## config.mk

```make
export PLATFORM = ihp-sg13g2
export DESIGN_NAME = csm_shared_mem_flat
export DESIGN_NICKNAME = d
export VERILOG_FILES = /design/src/rtl/csm_pkg.sv /design/src/rtl/csm_shared_mem_if.sv /design/src/rtl/csm_rr_arbiter.sv /design/src/rtl/csm_shared_mem.sv /design/src/flat_wrapper.sv
export SDC_FILE = /design/constraint.sdc
export NUM_CORES = 1
export LEC_CHECK = 0
export ABC_AREA = 1
export BUFFER_PORTS_ARGS = -buffer_cell sg13g2_buf_2
export CAP_MARGIN = 5
export CORE_AREA = 20 20 124 127
export DETAILED_ROUTE_END_ITERATION = 7
export DIE_AREA = 0 0 144 147
export PLACE_DENSITY = 0.77
export SLEW_MARGIN = 20
export SYNTH_ARGS = -nofsm -noshare
export SYNTH_HDL_FRONTEND = slang
export SYNTH_HIERARCHICAL = 1
export SYNTH_SLANG_ARGS = --single-unit
```

## constraint.sdc

```tcl
create_clock -name clk -period 1.56 [get_ports clk]
set_input_delay 0.312 -clock clk [delete_from_list [all_inputs] [get_ports clk]]
set_output_delay 0.312 -clock clk [all_outputs]
set_load 0.005 [all_outputs]
```

## src/rtl/csm_pkg.sv

```systemverilog
// -----------------------------------------------------------------------------
// csm_pkg
// Shared types for the CSM shared-register memory: the operation encoding,
// the lock ownership encoding (also the lock_owner output value) and the
// port identifiers used by the round-robin arbiter.
// -----------------------------------------------------------------------------
package csm_pkg;

    typedef enum logic [2:0] {
        OP_NOP     = 3'd0,
        OP_READ    = 3'd1,
        OP_WRITE   = 3'd2,
        OP_HOLD    = 3'd3,
        OP_RELEASE = 3'd4
    } csm_op_t;

    typedef enum logic [1:0] {
        LK_FREE = 2'b00,
        LK_A    = 2'b01,
        LK_B    = 2'b10
    } lock_t;

    localparam logic PORT_A = 1'b0;
    localparam logic PORT_B = 1'b1;

    // Lock encoding a given port would hold if it owned the lock.
    function automatic lock_t lock_of(input logic port);
        return (port == PORT_B) ? LK_B : LK_A;
    endfunction

endpackage

```

## src/rtl/csm_shared_mem_if.sv

```systemverilog
// -----------------------------------------------------------------------------
// csm_shared_mem_if
// One processor port of the shared memory.
//   req/op/addr/wdata : request, held stable by the master until gnt
//   gnt               : operation accepted this cycle (combinational)
//   done/rdata/err    : registered completion, one cycle after acceptance
// Modports: master (processor side), slave (memory side).
// -----------------------------------------------------------------------------
interface csm_shared_mem_if #(
    parameter int DATA_W = 8,
    parameter int ADDR_W = 2
) ();
    import csm_pkg::*;

    logic              req;
    csm_op_t           op;
    logic [ADDR_W-1:0] addr;
    logic [DATA_W-1:0] wdata;
    logic              gnt;
    logic              done;
    logic [DATA_W-1:0] rdata;
    logic              err;

    modport master (
        output req, op, addr, wdata,
        input  gnt, done, rdata, err
    );

    modport slave (
        input  req, op, addr, wdata,
        output gnt, done, rdata, err
    );

endinterface

```

## src/rtl/csm_rr_arbiter.sv

```systemverilog
// -----------------------------------------------------------------------------
// csm_rr_arbiter
// Two-requester round-robin arbiter with a combinational one-hot grant.
//   clk, reset_n   : clock, async active-low reset
//   req_a, req_b   : requests from port A / port B
//   gnt_a, gnt_b   : one-hot grant, forced low while reset_n is low
// rr_last remembers the last port served; on a tie the other port wins.
// It resets to PORT_B so that A wins the first tie.
// -----------------------------------------------------------------------------
module csm_rr_arbiter
    import csm_pkg::*;
(
    input  logic clk,
    input  logic reset_n,
    input  logic req_a,
    input  logic req_b,
    output logic gnt_a,
    output logic gnt_b
);

    logic rr_last;

    always_comb begin
        gnt_a = 1'b0;
        gnt_b = 1'b0;
        if (reset_n) begin
            if (req_a && (!req_b || rr_last == PORT_B)) begin
                gnt_a = 1'b1;
            end else if (req_b) begin
                gnt_b = 1'b1;
            end
        end
    end

    always_ff @(posedge clk or negedge reset_n) begin
        if (!reset_n) begin
            rr_last <= PORT_B;
        end else if (gnt_a) begin
            rr_last <= PORT_A;
        end else if (gnt_b) begin
            rr_last <= PORT_B;
        end
    end

endmodule

```

## src/rtl/csm_shared_mem.sv

```systemverilog
// -----------------------------------------------------------------------------
// csm_shared_mem
// Dual-port DEPTH x DATA_W shared register memory with one exclusive lock.
//   clk, reset_n   : clock, async active-low reset
//   port_a, port_b : processor ports (req/gnt handshake, registered response)
//   lock_owner     : 00 free, 01 held by A, 10 held by B
// At most one operation is accepted per cycle. A held lock is force-released
// after HOLD_TIMEOUT cycles without an accepted op from its owner (0 = never).
//
// Lock FSM
//   state   | meaning
//   --------+-------------------------------------------------------
//   LK_FREE | nobody holds the lock, both ports may access memory
//   LK_A    | port A holds the lock, only A may access memory
//   LK_B    | port B holds the lock, only B may access memory
// -----------------------------------------------------------------------------
module csm_shared_mem
    import csm_pkg::*;
#(
    parameter int DATA_W       = 8,
    parameter int ADDR_W       = 2,
    parameter int HOLD_TIMEOUT = 64
) (
    input  logic                   clk,
    input  logic                   reset_n,
    csm_shared_mem_if.slave        port_a,
    csm_shared_mem_if.slave        port_b,
    output logic [1:0]             lock_owner
);

    localparam int DEPTH   = 2 ** ADDR_W;
    localparam int CNT_W   = (HOLD_TIMEOUT > 1) ? $clog2(HOLD_TIMEOUT + 1) : 1;
    localparam int TO_LAST = (HOLD_TIMEOUT > 0) ? HOLD_TIMEOUT - 1 : 0;
    localparam bit TO_EN   = (HOLD_TIMEOUT > 0);

    logic [DATA_W-1:0] mem [DEPTH];

    logic              gnt_a;
    logic              gnt_b;
    logic              accept;
    logic              sel_port;
    csm_op_t           sel_op;
    logic [ADDR_W-1:0] sel_addr;
    logic [DATA_W-1:0] sel_wdata;

    lock_t             lock_q;
    lock_t             lock_d;
    lock_t             req_lock;
    logic [CNT_W-1:0]  cnt_q;
    logic [CNT_W-1:0]  cnt_d;
    logic              is_owner;
    logic              may_access;

    logic              op_err;
    logic              do_write;
    logic [DATA_W-1:0] rd_val;

    logic              done_a;
    logic              err_a;
    logic [DATA_W-1:0] rdata_a;
    logic              done_b;
    logic              err_b;
    logic [DATA_W-1:0] rdata_b;

    csm_rr_arbiter u_arb (
        .clk     (clk),
        .reset_n (reset_n),
        .req_a   (port_a.req),
        .req_b   (port_b.req),
        .gnt_a   (gnt_a),
        .gnt_b   (gnt_b)
    );

    assign port_a.gnt = gnt_a;
    assign port_b.gnt = gnt_b;

    // Only one port can be granted, so a single datapath serves both.
    assign accept    = gnt_a | gnt_b;
    assign sel_port  = gnt_b ? PORT_B : PORT_A;
    assign sel_op    = gnt_b ? port_b.op    : port_a.op;
    assign sel_addr  = gnt_b ? port_b.addr  : port_a.addr;
    assign sel_wdata = gnt_b ? port_b.wdata : port_a.wdata;

    assign req_lock   = lock_of(sel_port);
    assign is_owner   = (lock_q == req_lock);
    assign may_access = (lock_q == LK_FREE) || is_owner;

    always_comb begin
        op_err   = 1'b0;
        do_write = 1'b0;
        rd_val   = '0;
        case (sel_op)
            OP_NOP: begin
                op_err = 1'b0;
            end
            OP_READ: begin
                op_err = !may_access;
                if (may_access) begin
                    rd_val = mem[sel_addr];
                end
            end
            OP_WRITE: begin
                op_err   = !may_access;
                do_write = may_access;
            end
            OP_HOLD: begin
                // Re-holding an already owned lock is harmless.
                op_err = !may_access;
            end
            OP_RELEASE: begin
                op_err = !is_owner;
            end
            default: begin
                // Unassigned opcodes complete but flag an error.
                op_err = 1'b1;
            end
        endcase
    end

    // Lock FSM next state and hold-timeout counter. An accepted op from the
    // owner always takes priority over an expiring timeout.
    always_comb begin
        lock_d = lock_q;
        cnt_d  = cnt_q;
        if (TO_EN && lock_q != LK_FREE) begin
            cnt_d = cnt_q + 1'b1;
        end
        if (accept && is_owner) begin
            cnt_d = '0;
            if (sel_op == OP_RELEASE) begin
                lock_d = LK_FREE;
            end
        end else if (accept && sel_op == OP_HOLD && lock_q == LK_FREE) begin
            lock_d = req_lock;
            cnt_d  = '0;
        end else if (TO_EN && lock_q != LK_FREE && cnt_q == CNT_W'(TO_LAST)) begin
            lock_d = LK_FREE;
            cnt_d  = '0;
        end
    end

    always_ff @(posedge clk or negedge reset_n) begin
        if (!reset_n) begin
            lock_q <= LK_FREE;
            cnt_q  <= '0;
        end else begin
            lock_q <= lock_d;
            cnt_q  <= cnt_d;
        end
    end

    always_ff @(posedge clk or negedge reset_n) begin
        if (!reset_n) begin
            for (int i = 0; i < DEPTH; i++) begin
                mem[i] <= '0;
            end
        end else if (accept && do_write) begin
            mem[sel_addr] <= sel_wdata;
        end
    end

    always_ff @(posedge clk or negedge reset_n) begin
        if (!reset_n) begin
            done_a  <= 1'b0;
            err_a   <= 1'b0;
            rdata_a <= '0;
            done_b  <= 1'b0;
            err_b   <= 1'b0;
            rdata_b <= '0;
        end else begin
            done_a  <= gnt_a;
            err_a   <= gnt_a & op_err;
            rdata_a <= gnt_a ? rd_val : '0;
            done_b  <= gnt_b;
            err_b   <= gnt_b & op_err;
            rdata_b <= gnt_b ? rd_val : '0;
        end
    end

    assign port_a.done  = done_a;
    assign port_a.err   = err_a;
    assign port_a.rdata = rdata_a;
    assign port_b.done  = done_b;
    assign port_b.err   = err_b;
    assign port_b.rdata = rdata_b;

    assign lock_owner = lock_q;

endmodule

```

## src/flat_wrapper.sv

```systemverilog
// flat-port wrapper written by rule: the top's interface ports become plain ports
module csm_shared_mem_flat import csm_pkg::*;
#(
    parameter int DATA_W       = 8,
    parameter int ADDR_W       = 2,
    parameter int HOLD_TIMEOUT = 64
)
  (clk, reset_n, lock_owner, port_a_req, port_a_op, port_a_addr, port_a_wdata, port_a_gnt, port_a_done, port_a_rdata, port_a_err, port_b_req, port_b_op, port_b_addr, port_b_wdata, port_b_gnt, port_b_done, port_b_rdata, port_b_err);
  csm_shared_mem_if #(.DATA_W(DATA_W), .ADDR_W(ADDR_W)) port_a_i ();
  csm_shared_mem_if #(.DATA_W(DATA_W), .ADDR_W(ADDR_W)) port_b_i ();
  input  logic clk;
  input  logic reset_n;
  output logic [1:0] lock_owner;
  input wire logic [$bits(port_a_i.req)-1:0] port_a_req;
  input wire logic [$bits(port_a_i.op)-1:0] port_a_op;
  input wire logic [$bits(port_a_i.addr)-1:0] port_a_addr;
  input wire logic [$bits(port_a_i.wdata)-1:0] port_a_wdata;
  output wire logic [$bits(port_a_i.gnt)-1:0] port_a_gnt;
  output wire logic [$bits(port_a_i.done)-1:0] port_a_done;
  output wire logic [$bits(port_a_i.rdata)-1:0] port_a_rdata;
  output wire logic [$bits(port_a_i.err)-1:0] port_a_err;
  input wire logic [$bits(port_b_i.req)-1:0] port_b_req;
  input wire logic [$bits(port_b_i.op)-1:0] port_b_op;
  input wire logic [$bits(port_b_i.addr)-1:0] port_b_addr;
  input wire logic [$bits(port_b_i.wdata)-1:0] port_b_wdata;
  output wire logic [$bits(port_b_i.gnt)-1:0] port_b_gnt;
  output wire logic [$bits(port_b_i.done)-1:0] port_b_done;
  output wire logic [$bits(port_b_i.rdata)-1:0] port_b_rdata;
  output wire logic [$bits(port_b_i.err)-1:0] port_b_err;
  assign port_a_i.req = port_a_req;
  assign port_a_i.op = port_a_op;
  assign port_a_i.addr = port_a_addr;
  assign port_a_i.wdata = port_a_wdata;
  assign port_a_gnt = port_a_i.gnt;
  assign port_a_done = port_a_i.done;
  assign port_a_rdata = port_a_i.rdata;
  assign port_a_err = port_a_i.err;
  assign port_b_i.req = port_b_req;
  assign port_b_i.op = port_b_op;
  assign port_b_i.addr = port_b_addr;
  assign port_b_i.wdata = port_b_wdata;
  assign port_b_gnt = port_b_i.gnt;
  assign port_b_done = port_b_i.done;
  assign port_b_rdata = port_b_i.rdata;
  assign port_b_err = port_b_i.err;
  csm_shared_mem #(.DATA_W(DATA_W), .ADDR_W(ADDR_W), .HOLD_TIMEOUT(HOLD_TIMEOUT)) u_core (.clk(clk), .reset_n(reset_n), .port_a(port_a_i), .port_b(port_b_i), .lock_owner(lock_owner));
endmodule
```

# Word level (Yosys, flattened, before mapping)
# Index checks and enable logic that the tools add are counted.
totals:
  regBits: 62
  inputBits: 30
  output_inout_bits: 24
  word_cells: 79
op_classes:
  n_addsub: 1
  n_lt_le_gt_ge: 2
  eq_ne: 7
  n_mux: 32
  bitwise_logic: 4
  reduce_logical: 20
ops:
  columns: ["op", "n"]
  rows:
  - ["$mux 8", 8]
  - ["$bwmux 32", 1]
  - ["$mux 7", 4]
  - ["$bmux 8 s2", 1]
  - ["$demux 8 s2", 1]
  - ["$mux 2", 6]
  - ["$mux 1", 9]
  - ["$add 7x1->7 const B", 1]
  - ["$eq 7x6->1 const B", 1]
  - ["$logic_and 1x1->1", 7]
  - ["$eq 3x2->1 const B", 2]
  - ["$reduce_bool 2->1", 2]
  - ["$reduce_bool 4->1", 1]
  - ["$eq 3x1->1 const B", 1]
  - ["$eq 3x3->1 const B", 1]
  - ["$ge 3x3->1 const B", 1]
  - ["$logic_not 1->1", 3]
  - ["$logic_not 3->1", 1]
  - ["$lt 3x1->1 const B", 1]
  - ["$mux 3", 1]
  - ["$not 2->3", 1]
  - ["$pmux 1 s3", 1]
  - ["$reduce_bool 3->1", 1]
  - ["$reduce_or 3->1", 1]
  - ["other kinds (7)", 9]

# Depth between registers and ports, before layout
# Gate-level depths: netlist of the first run.
logic_depth:
  word_depth: 13
  mapped_depth: 14
  ltp_nobuf: 14

# Hierarchy
# Netlist of the first run, hierarchy kept.
by_module_without_submodules:
  columns: ["mod", "instances", "cells_per_inst", "area_each_um2", "seq_area_each_um2"]
  rows:
  - ["csm_shared_mem", 1, 317, 5301.1, 2988.3]
  - ["csm_rr_arbiter", 1, 8, 105.2, 49.0]

# Least setup slack after synthesis of the first run
# Ideal clock, no wire load.
synth_timing:
  path_kind: "input to register"
  start: "in reset_n"
  end: "reg u_core/mem[6] (netlist bit)"
  setup_time_ns: 0.126
  arrival_time_ns: 1.490
  required_time_ns: 1.434
  path_slack_ns: -0.056
  cell_stages: 10
  n_path_buf: 2
  path_cell_list: "nand2_1 -> a21oi_1 -> buf_16 -> nor2_2 -> nand2b_2 -> nor2_2 -> nor2b_2 -> buf_8 -> nand2_1 -> o21ai_1"
synth_between:
  elab_chain_len: 8
  elab_cells_between_ends: 20
  classes_between: "2 x order compare; 2 x eq/ne; 11 x mux; 2 x bitwise; 3 x reduce/logical"
synth_lines:
  columns: ["item", "line_no", "source"]
  rows:
  - ["start: declaration", "flat_wrapper.sv:12", "input logic reset_n;"]
  - ["$mux 1 (*)", "csm_rr_arbiter.sv:26", "if (reset_n) begin"]
  - ["via port_b_gnt", "flat_wrapper.sv:26", "output wire logic [$bits(port_b_i.gnt)-1:0] port_b_gnt;"]
  - ["$mux 2", "csm_shared_mem.sv:81", "assign sel_addr = gnt_b ? port_b.addr : port_a.addr;"]
  - ["$not 2->3 (not written as such)", "csm_shared_mem.sv:158", "mem[sel_addr] <= sel_wdata;"]
  - ["$ge 3x3->1 (not written as such) / $lt 3x1->1 (equally long branches)", "csm_shared_mem.sv:158", null]
  - ["$logic_and 1x1->1 (not written as such)", "csm_shared_mem.sv:158", null]
  - ["$mux 8 (not written as such)", "csm_shared_mem.sv:158", null]
  - ["$demux 8 s2", "csm_shared_mem.sv:158", null]
  - ["$bwmux 32", "csm_shared_mem.sv:158", null]
  - ["end signal: indexed assignment", "csm_shared_mem.sv:158", null]
  - ["end: declaration", "csm_shared_mem.sv:36", "logic [DATA_W-1:0] mem [DEPTH];"]
# Mark *: on every way through the listed nets, which the timed path passes. The rest lies on a longest branch.
# A chain may end at the register's enable or synchronous reset.

# Worst setup path in the final report of the first run
layout_timing:
  start: "reg u_core.u_arb.rr_last"
  end: "reg u_core/mem[4] (netlist bit)"
layout_between:
  elab_chain_len: 11
  elab_cells_between_ends: 24
  classes_between: "2 x order compare; 2 x eq/ne; 13 x mux; 2 x bitwise; 5 x reduce/logical"
layout_lines:
  columns: ["item", "line_no", "source"]
  rows:
  - ["start: declaration", "csm_rr_arbiter.sv:21", "logic rr_last;"]
  - ["start signal: assignment", "csm_rr_arbiter.sv:37", "rr_last <= PORT_B;"]
  - ["start signal: assignment", "csm_rr_arbiter.sv:39", "rr_last <= PORT_A;"]
  - ["start signal: assignment", "csm_rr_arbiter.sv:41", "rr_last <= PORT_B;"]
  - ["$logic_or 1x1->1 (*)", "csm_rr_arbiter.sv:27", "if (req_a && (!req_b || rr_last == PORT_B)) begin"]
  - ["$logic_and 1x1->1 (*)", "csm_rr_arbiter.sv:27", null]
  - ["$mux 1", "csm_rr_arbiter.sv:27", null]
  - ["$mux 1", "csm_rr_arbiter.sv:26", null]
  - ["$mux 2", "csm_shared_mem.sv:81", null]
  - ["$not 2->3 (not written as such)", "csm_shared_mem.sv:158", null]
  - ["$ge 3x3->1 (not written as such) / $lt 3x1->1 (equally long branches)", "csm_shared_mem.sv:158", null]
  - ["$logic_and 1x1->1 (not written as such)", "csm_shared_mem.sv:158", null]
  - ["$mux 8 (not written as such)", "csm_shared_mem.sv:158", null]
  - ["$demux 8 s2", "csm_shared_mem.sv:158", null]
  - ["$bwmux 32", "csm_shared_mem.sv:158", null]
# Every way passes the cells marked *; elsewhere a longest branch is shown, timed or not.

==> results of run 1 <==
kinds of logic after synthesis:
group           after synthesis  share of synthesized area (%)
compound gates               65                           11.5
xor+xnor                      4                           1.07
buf+inv                      63                           9.06
flops                        62                           56.2
mux                           8                           2.68
simple gates                123                           19.5
registers in the layout, indices dropped and copies added (netlist names):
name                  count
u_core/port_b.err         1
u_core/lock_owner         2
u_core/port_b.rdata       8
u_core/port_a.err         1
u_core/port_a.done        1
u_core/port_b.done        1
u_core/u_arb/rr_last      1
u_core/port_a.rdata       8
u_core/mem               32
u_core/cnt_q              7
layer usage:
metal,vias to the layer above,track usage [%],routed length (um)
Metal3,43,11.1,4660
Metal4,0,0,157
Metal5,-,0,0
Metal2,1167,17.9,5570
Metal1,1332,-,-
critical path, stage by stage (launching register included):
cell      delay [ns]
dfrbpq_1        0.18
nand2_2         0.04
a21oi_2         0.10
buf_1           0.12
nand2_1         0.06
nand2_2         0.07
inv_2           0.04
nand2_2         0.04
nor2_2          0.06
nand3b_1        0.09
buf_4           0.11
nor2b_2         0.10
buf_2           0.14
nand2_1         0.06
o21ai_1         0.05
worst paths after layout:
path	startpoint	endpoint	slack, ns	cells past startpoint
setup / recovery	u_core/u_arb/rr_last$_DFFE_PN1P_	u_core/mem[4]$_DFFE_PN0P_	0.16	14
hold / removal	port_a_req	u_core/u_arb/rr_last$_DFFE_PN1P_	0.18	3
setup reg to reg	u_core/u_arb/rr_last$_DFFE_PN1P_	u_core/mem[4]$_DFFE_PN0P_	0.16	14
hold reg to reg	u_core/mem[18]$_DFFE_PN0P_	u_core/mem[18]$_DFFE_PN0P_	0.30	2
max in group asynchronous	reset_n	u_core/mem[4]$_DFFE_PN0P_	0.39	5
min in group asynchronous	reset_n	u_core/port_b.rdata[3]$_DFF_PN0_	0.29	2
where the power goes:
group          total [W]  internal (W)  switching (W)
sequential       0.00277       0.00262       0.000143
combinational   0.000676      0.000303       0.000373
clock            0.00120      0.000776       0.000425
cell type report:
type,instances,area (um2)
flip-flops and latches,62,3040
repair buffers,106,1010
fillers,544,3950
clock inverters,2,10.9
inverters,53,298
multi-input cells,200,1890
clock buffers,17,392
through the flow:
step / util, % / total power [W] / std cells / area, um2
2_1_floorplan: - / 0.00318 / 325 / 5410
3_3_place_gp: 58.9 / 0.00342 / 421 / 6230
3_5_place_dp: 58.9 / 0.00345 / 421 / 6230
4_1_cts: 62.7 / 0.00467 / 440 / 6640
5_1_grt: 62.7 / 0.00484 / 440 / 6640
6_report: 62.7 / 0.00464 / 440 / 6640
layout by cell type, fill, tap and decap left out:
master,netlist,routed
nor3_1,17,17
nand2_1,53,53
dfrbpq_1,62,62
mux2_1,8,8
inv_1,50,52
nor2b_1,1,1
nand3_1,8,8
and2_1,8,8
nor2b_2,4,4
nor2_2,7,7
nand4_1,2,2
buf_2,1,59
o21ai_1,41,41
nand3b_1,1,1
buf_1,2,37
nand2b_2,2,2
a21oi_1,7,6
inv_4,1,1
a22oi_1,16,16
nand2_2,6,6
buf_8,4,23
xnor2_1,4,4
inv_2,2,2
a21oi_2,1,2
nor2_1,13,13
buf_4,2,4
nand2b_1,1,1
==> qor.txt, run 1 <==
status -> finished, violations left
failing checks -> fanout limit
fin crit share -> 89.7%
pin count of the biggest net entering global routing -> 17
Die H -> 147 um
first-pass GRT wire length -> 16,400 um
# Taps -> 0
dominant register cell in the synthesized netlist -> dfrbpq_1
Worst Setup Start Kind -> flop
clock latency on the worst-skew pair -> 0.34 ns
vias per cell -> 5.78
Syn Area/Cell -> 16.6 um2
wire per inst -> 23.6 um
core area -> 0.0106 mm2
worst slew pin tran -> 0.277 ns
ranking of synthesized cells by area -> dfrbpq_1 (56%), nand2_1 (7.1%), o21ai_1 (6.9%)
RSZ-0062 raised after global routing -> no
root buf cell -> buf_4
number of global-route vias before repair -> 2,567
Final WS setup -> 0.160 ns
TritonCTS clock tree -> built
share of cells above drive strength 1 -> 25.0%
Crit Path Class -> flop to flop
Max-Cap Viols -> 0
initial antenna violation count -> 0
minimum clock period after layout -> 1.40 ns
clock-pin slew on the worst setup and hold paths -> 0.03 ns
PwrDens -> 700 mW/mm2
H-tree depth -> 4
number of core rows -> 27
top post-synthesis cells by count -> dfrbpq_1 (62), nand2_1 (53), inv_1 (50)
PostCTS Resize Cnt -> 0
setup bufs post-CTS -> 0
data required time at the worst endpoint -> 1.76 ns
clock buffer depth -> 2
Die ar. -> 0.0212 mm2
I/O Buffers -> 53
Synth top area share -> 56.2%
ANT cells -> 0
I/O Pins -> 54
Distinct cells, synth -> 28
GRT overflow -> 0
peak supply drop -> 7440 uV
detailed-route DRC error count -> 0
syn_nets -> 355
Final Hold Viols -> 0
Max transition margin -> 88.9%
final setup TNS -> 0 ns
iteration count of the initial detailed-routing pass -> 4
Detailed Route Iter0 Violations -> 146
Layout Skew -> 0.00315 ns
final wirelength -> 10,400 um
Yosys top cell by area -> dfrbpq_1
die width -> 144 um
TritonCTS Sinks -> 62
Hold Buf Count CTS -> 0
area delta synth->final -> 22.7%
GRT Util Overall -> 7.04%
pins over their slew limit -> 0
most common cell in the netlist -> dfrbpq_1
CP endpoint kind -> flop
CP max FO -> 6
worst slack, placed -> -0.0566 ns
critical path data arrival time -> 1.60 ns
highest clock rate -> 714 MHz
Setup-failing EPs final -> 0
Leak -> 293 nW
hold crit path type -> input port to flop
Cell Area, Synth -> 0.00541 mm2
antenna-violating nets left -> 0
Initial Util -> 51.1%
hold_ws -> 0.181 ns
Synth warnings -> 5
post-synthesis register bit count -> 62
Vias -> 2,542
HPWL after DPL -> 8250 um
sequential element share of the synthesized area -> 56.2%
max-fanout violation count -> 1
cells after synthesis -> 325
Routability Congestion -> 0.565
number of clock buffers inserted by TritonCTS -> 17
Layout Nets -> 470
Power figures use the tool's default switching activity.
==> inputs of run 2 (changes only) <==
--- a/config.mk
+++ b/config.mk
@@ -8,12 +8,11 @@
 export ABC_AREA = 1
 export BUFFER_PORTS_ARGS = -buffer_cell sg13g2_buf_2
 export CAP_MARGIN = 5
-export CORE_AREA = 20 20 124 127
+export CORE_AREA = 20 20 125 128
 export DETAILED_ROUTE_END_ITERATION = 7
-export DIE_AREA = 0 0 144 147
-export PLACE_DENSITY = 0.77
+export DIE_AREA = 0 0 145 148
+export PLACE_DENSITY = 0.75
 export SLEW_MARGIN = 20
 export SYNTH_ARGS = -nofsm -noshare
 export SYNTH_HDL_FRONTEND = slang
-export SYNTH_HIERARCHICAL = 1
 export SYNTH_SLANG_ARGS = --single-unit
==> run 2 against run 1 <==
Largest power group unchanged. The run still ends with fanout limit unresolved. Cell area down 2.8%. Via count shrank 4.5%. Count of clock-buffer cells in the layout unchanged. Die area rose by 1.4%.
==> qor.txt, run 2 <==
Multi-input gate area -> 0.00189 mm2
Worst Setup Start Kind -> flop
hold crit path type -> input port to flop
Max-Cap Viols -> 0
Leak -> 302 nW
GRT overflow -> 0
antenna-violating nets left -> 0
Syn Area/Cell -> 16.0 um2
highest clock rate -> 704 MHz
Metal3 wire len -> 4790 um
fin crit share -> 91.1%
Die ar. -> 0.0215 mm2
number of clock buffers inserted by TritonCTS -> 17
max reg flops -> 32
wire per inst -> 21.6 um
top post-synthesis cells by count -> nand2_1 (74), dfrbpq_1 (62), o21ai_1 (52)
die width -> 145 um
most frequent cells in the layout -> nand2_1 (74), buf_2 (64), dfrbpq_1 (62), o21ai_1 (52), inv_1 (48)
worst r2r src -> u_core.u_arb.rr_last$_DFFE_PN1P_
TritonCTS clock tree -> built
max-fanout violation count -> 1
hold depth -> 4
status -> finished, violations left
Routability Congestion -> 0.570
DR WL Metal4 -> 167 um
Max transition margin -> 90.1%
ranking of synthesized cells by area -> dfrbpq_1 (57%), nand2_1 (10%), o21ai_1 (8.9%)
# Taps -> 0
first-pass GRT wire length -> 15,000 um
RSZ-0062 raised after global routing -> no
H-tree depth -> 4
Distinct cells, synth -> 22
Vias -> 2,428
Synth top area share -> 57.0%
Metal2 WL -> 4530 um
area delta synth->final -> 21.1%
critical path data arrival time -> 1.62 ns
number of global-route vias before repair -> 2,547
Hold Path Sink -> u_core.port_a.err$_DFF_PN0_
Yosys top cell by area -> dfrbpq_1
clock latency on the worst-skew pair -> 0.33 ns
Cell Area, Synth -> 0.00533 mm2
Initial Util -> 49.9%
root buf cell -> buf_4
syn_nets -> 364
number of core rows -> 27
GRT Util Overall -> 6.33%
initial antenna violation count -> 0
Synth warnings -> 1
final core occ -> 60.4%
TritonCTS Sinks -> 62
minimum clock period after layout -> 1.42 ns
clock buffer depth -> 2
Biggest register -> u_core.mem
Final Hold Viols -> 0
dominant register cell in the synthesized netlist -> dfrbpq_1
iteration count of the initial detailed-routing pass -> 4
sequential element share of the synthesized area -> 57.0%
Layout Skew -> 0.00545 ns
CP max FO -> 8
ANT cells -> 0
Crit Reg-Reg Endpoint -> u_core.port_a.rdata[4]$_DFF_PN0_
CP endpoint kind -> flop
Layout Nets -> 470
pin count of the biggest net entering global routing -> 17
commonest non-fill, non-tap cell in the layout -> nand2_1
detailed-route DRC error count -> 0
Crit Path Class -> flop to flop
I/O Buffers -> 53
PwrDens -> 727 mW/mm2
worst slew pin tran -> 0.249 ns
setup slack, reg-to-reg -> 0.14 ns
final instance area -> 0.00645 mm2
HPWL after DPL -> 7530 um
Setup-failing EPs final -> 0
core area -> 0.0107 mm2
I/O Pins -> 54
fill cell count -> 573
final wirelength -> 9490 um
vias per cell -> 5.52
Die H -> 148 um
clock-pin slew on the worst setup and hold paths -> 0.03 ns
hold_ws -> 0.266 ns
most common cell in the netlist -> nand2_1
Reg2Reg Depth -> 11
failing checks -> fanout limit
hold path start -> port_a_req
pins over their slew limit -> 0
Final Power -> 0.00469 W
Placement Cell Area -> 0.00605 mm2
share of cells above drive strength 1 -> 22.5%
post-synthesis register bit count -> 62
Detailed Route Iter0 Violations -> 130
cells after synthesis -> 334
FF+latch area -> 0.00304 mm2
peak supply drop -> 9710 uV
data required time at the worst endpoint -> 1.75 ns
run 2: worst max-delay path by stage:
stage | start | to | slack, ns | cells after the start
2_1_floorplan | port_b_req | u_core.mem[13]$_DFFE_PN0P_ | 0.06 | 10
3_3_place_gp | reset_n | u_core.mem[0]$_DFFE_PN0P_ | -0.04 | 13
3_5_place_dp | port_b_req | u_core.port_a.rdata[4]$_DFF_PN0_ | -0.05 | 13
4_1_cts | u_core.u_arb.rr_last$_DFFE_PN1P_ | u_core.port_a.rdata[4]$_DFF_PN0_ | 0.13 | 12
5_1_grt | u_core.u_arb.rr_last$_DFFE_PN1P_ | u_core.mem[4]$_DFFE_PN0P_ | 0.02 | 11
6_report | u_core.u_arb.rr_last$_DFFE_PN1P_ | u_core.port_a.rdata[4]$_DFF_PN0_ | 0.14 | 11
run 2: area by class of cell:
cell class	count	area share, %
multi-input cells	215	29.2
repair buffers	97	13.4
flip-flops and latches	62	47.1
clock inverters	2	0.169
inverters	47	4.05
clock buffers	17	6.07
run 2: logic make-up after synthesis:
family	synth area share, %
AOI/OAI and AO/OA	10.5
xor gates and xnor gates	0.272
buffers and inverters	7.63
DFF	57.0
muxes	2.72
and+or+nand+nor	21.9
run 2: timing repair:
item	4_1_cts	5_1_grt
setup buffers	0	0
resized for setup	0	2
endpoints found under the setup margin	0	9
hold buffers	0	0
run 2: metal layers:
metal	GRT usage [%]	vias to the layer above	share of wire [%]
Metal5	0	-	0
Metal4	0	0	1.8
Metal3	11.2	32	50
Metal2	14.5	1073	48
Metal1	-	1323	-
run 2: power breakdown:
group | total, W | switching, W | internal, W
sequential | 0.00280 | 0.000111 | 0.00269
clock | 0.00121 | 0.000434 | 0.000775
combinational | 0.000682 | 0.000397 | 0.000286
total | 0.00469 | 0.000942 | 0.00375
run 2: critical path, stage by stage, from the launching register on:
cell      delay (ns)
dfrbpq_1        0.20
nand2_2         0.06
nand2_2         0.05
nand2_2         0.12
buf_2           0.12
o21ai_1         0.12
buf_1           0.12
nor2b_1         0.13
nand3_1         0.09
buf_4           0.11
buf_8           0.08
nor3_1          0.09
run 2: stage by stage:
stage          setup TNS (ns)  std cells  setup slack [ns]
4_1_cts                     0        440             0.131
6_report                    0        440             0.139
3_5_place_dp            -1.44        421           -0.0539
3_3_place_gp           -0.270        421           -0.0421
5_1_grt                     0        440            0.0182
2_1_floorplan               0        334            0.0563
==> inputs of run 3 (changes only) <==
--- a/config.mk
+++ b/config.mk
@@ -5,13 +5,13 @@
 export SDC_FILE = /design/constraint.sdc
 export NUM_CORES = 1
 export LEC_CHECK = 0
-export ABC_AREA = 1
+export ABC_AREA = 0
 export BUFFER_PORTS_ARGS = -buffer_cell sg13g2_buf_2
 export CAP_MARGIN = 5
-export CORE_AREA = 20 20 125 128
+export CORE_AREA = 20 20 124 127
 export DETAILED_ROUTE_END_ITERATION = 7
-export DIE_AREA = 0 0 145 148
-export PLACE_DENSITY = 0.75
+export DIE_AREA = 0 0 144 147
+export PLACE_DENSITY = 0.76
 export SLEW_MARGIN = 20
 export SYNTH_ARGS = -nofsm -noshare
 export SYNTH_HDL_FRONTEND = slang
==> run 3 against run 2 <==
The run still ends with fanout limit unresolved. Worst setup slack got worse by 0.028 ns. Synthesized cell count shrank 32%. Non-clock buffer count fell by 21. Core utilization down 1.8 points. Worst hold slack worse by 0.052 ns. Global-route usage decreased by 0.42 points. Critical endpoint is now port_b_gnt.
==> qor.txt, run 3 <==
setup slack, reg-to-reg -> 0.23 ns
most common cell in the netlist -> dfrbpq_1
# Taps -> 0
Worst Setup Start Kind -> flop
core area -> 0.0106 mm2
Syn Area/Cell -> 23.0 um2
Crit path top cell by count -> buf_2
Final Hold Viols -> 0
dpl cells -> 296
Distinct cells, synth -> 28
wire per inst -> 27.9 um
HPWL after DPL -> 6760 um
clock latency on the worst-skew pair -> 0.32 ns
Vias -> 1,962
post-synthesis register bit count -> 62
Hold Path Sink -> u_core.u_arb.rr_last$_DFFE_PN1P_
Layout Skew -> 0.00552 ns
sequential element share of the synthesized area -> 57.9%
number of clock buffers inserted by TritonCTS -> 17
commonest non-fill, non-tap cell in the layout -> dfrbpq_1
minimum clock period after layout -> 1.45 ns
ANT cells -> 0
Initial Util -> 49.6%
I/O Pins -> 54
Die H -> 147 um
dominant register cell in the synthesized netlist -> dfrbpq_1
Crit Path Class -> flop to output pin
TritonCTS Sinks -> 62
pins over their slew limit -> 0
pin count of the biggest net entering global routing -> 17
GRT overflow -> 0
max reg flops -> 32
PwrDens -> 672 mW/mm2
share of cells above drive strength 1 -> 25.4%
TritonCTS clock tree -> built
critical-path cell list -> nand2b_2, nand2_2, inv_2, buf_2, buf_2
CP top delay family -> buffers and inverters
detailed-route DRC error count -> 0
Synth warnings -> 1
Die ar. -> 0.0212 mm2
Leak -> 317 nW
most frequent cells in the layout -> dfrbpq_1 (62), buf_2 (58), mux2_1 (41)
Biggest register -> u_core.mem
number of core rows -> 27
Layout Nets -> 345
worst slew pin tran -> 0.333 ns
iteration count of the initial detailed-routing pass -> 4
highest clock rate -> 690 MHz
syn_nets -> 258
final setup TNS -> 0 ns
hold crit path type -> input port to flop
die width -> 144 um
Cell Area, Synth -> 0.00525 mm2
first-pass GRT wire length -> 13,800 um
GRT Util Overall -> 5.91%
CP endpoint kind -> output pin
critical path data arrival time -> 1.14 ns
hold path start -> port_a_req
Synth top area share -> 57.9%
area delta synth->final -> 18.2%
vias per cell -> 6.23
Crit Reg-Reg Endpoint -> u_core.mem[3]$_DFFE_PN0P_
antenna-violating nets left -> 0
fin crit share -> 92.9%
H-tree depth -> 4
clock buffer depth -> 2
final wirelength -> 8790 um
number of global-route vias before repair -> 2,117
final std cells w/o fill -> 315
CP max FO -> 8
Setup-failing EPs final -> 0
worst r2r src -> u_core.u_arb.rr_last$_DFFE_PN1P_
cells after synthesis -> 228
clock-pin slew on the worst setup and hold paths -> 0.03 ns
peak supply drop -> 5750 uV
Detailed Route Iter0 Violations -> 116
I/O Buffers -> 53
Max transition margin -> 86.7%
ranking of synthesized cells by area -> dfrbpq_1 (58%), mux2_1 (14%), mux4_1 (5.8%)
top post-synthesis cells by count -> dfrbpq_1 (62), mux2_1 (41), and2_1 (17)
data required time at the worst endpoint -> 1.25 ns
fill cell count -> 541
Yosys top cell by area -> dfrbpq_1
CP peak stage delay -> 0.21 ns
Routability Congestion -> 0.493
failing checks -> fanout limit
hold depth -> 3
Max-Cap Viols -> 0
initial antenna violation count -> 0
CP max-delay cell -> dfrbpq_1
Placement Cell Area -> 0.00580 mm2
Reg2Reg Depth -> 7
Buffers & Inverters on Critical Path -> 3
max-fanout violation count -> 1
final instance area -> 0.00620 mm2
root buf cell -> buf_4
status -> finished, violations left
RSZ-0062 raised after global routing -> no
[run 3: final cells by class]
cell class                 count  area, um2  share of cell area (%)
clock inverter                 2       10.9                   0.176
timing repair buffer          76        673                    10.9
clock buffer                  17        392                    6.32
inverter                       8       45.4                   0.731
multi-input combinational    150       2040                    32.9
sequential                    62       3040                    49.0
[run 3: logic make-up (layout without fill, tap and decap cells)]
group           count (synthesis)  after routing  share of synthesized area [%]
mux                            50             50                           20.4
flops                          62             62                           57.9
xor+xnor                        3              3                          0.830
compound gates                 27             27                           5.43
buf+inv                        16            103                           3.15
simple gates                   70             70                           12.3
[run 3: worst max path at each step]
stage / from / cells after the start / end / slack [ns]
CTS: u_core.u_arb.rr_last$_DFFE_PN1P_ / 5 / port_b_gnt / 0.08
global route: u_core.u_arb.rr_last$_DFFE_PN1P_ / 5 / port_b_gnt / 0.006
global placement: reset_n / 8 / u_core.mem[11]$_DFFE_PN0P_ / 0.08
finish: u_core.u_arb.rr_last$_DFFE_PN1P_ / 5 / port_b_gnt / 0.11
detailed placement: reset_n / 8 / u_core.mem[4]$_DFFE_PN0P_ / 0.05
floorplan: port_b_req / 9 / u_core.mem[0]$_DFFE_PN0P_ / 0.24
[run 3: per-stage QoR]
stage	util, %	total power (W)	hold slack, ns	setup slack, ns
2_1_floorplan	-	0.00283	0.291	0.235
3_3_place_gp	54.8	0.00297	0.309	0.0841
3_5_place_dp	54.8	0.00299	0.310	0.0486
4_1_cts	58.6	0.00419	0.196	0.0799
5_1_grt	58.6	0.00430	0.202	0.00564
6_report	58.6	0.00417	0.214	0.111
[run 3: worst reg2reg max path, delay by kind of cell, from the launching register on]
family / cells / stage delay, ns
AND/OR/NAND/NOR: 3 / 0.35
flip-flops: 1 / 0.21
buffers and inverters: 2 / 0.29
multiplexers: 1 / 0.16
AO/OA/AOI/OAI: 1 / 0.19
[run 3: report_power, final]
part | internal [W] | switching [W] | total, W
combinational | 0.000254 | 0.000212 | 0.000466
sequential | 0.00241 | 0.0000971 | 0.00251
clock | 0.000773 | 0.000419 | 0.00119
total | 0.00344 | 0.000728 | 0.00417
[run 3: layer usage]
metal | routed length [um] | global-route usage (%)
Metal2 | 4860 | 15.3
Metal3 | 3810 | 9.13
Metal4 | 111 | 0
Metal5 | 0 | 0
[run 3: what timing repair did]
action                                  CTS  global route
hold buffers                              0             0
gates resized for setup                   1             0
endpoints found under the setup margin    1             0
setup buffers                             0             0
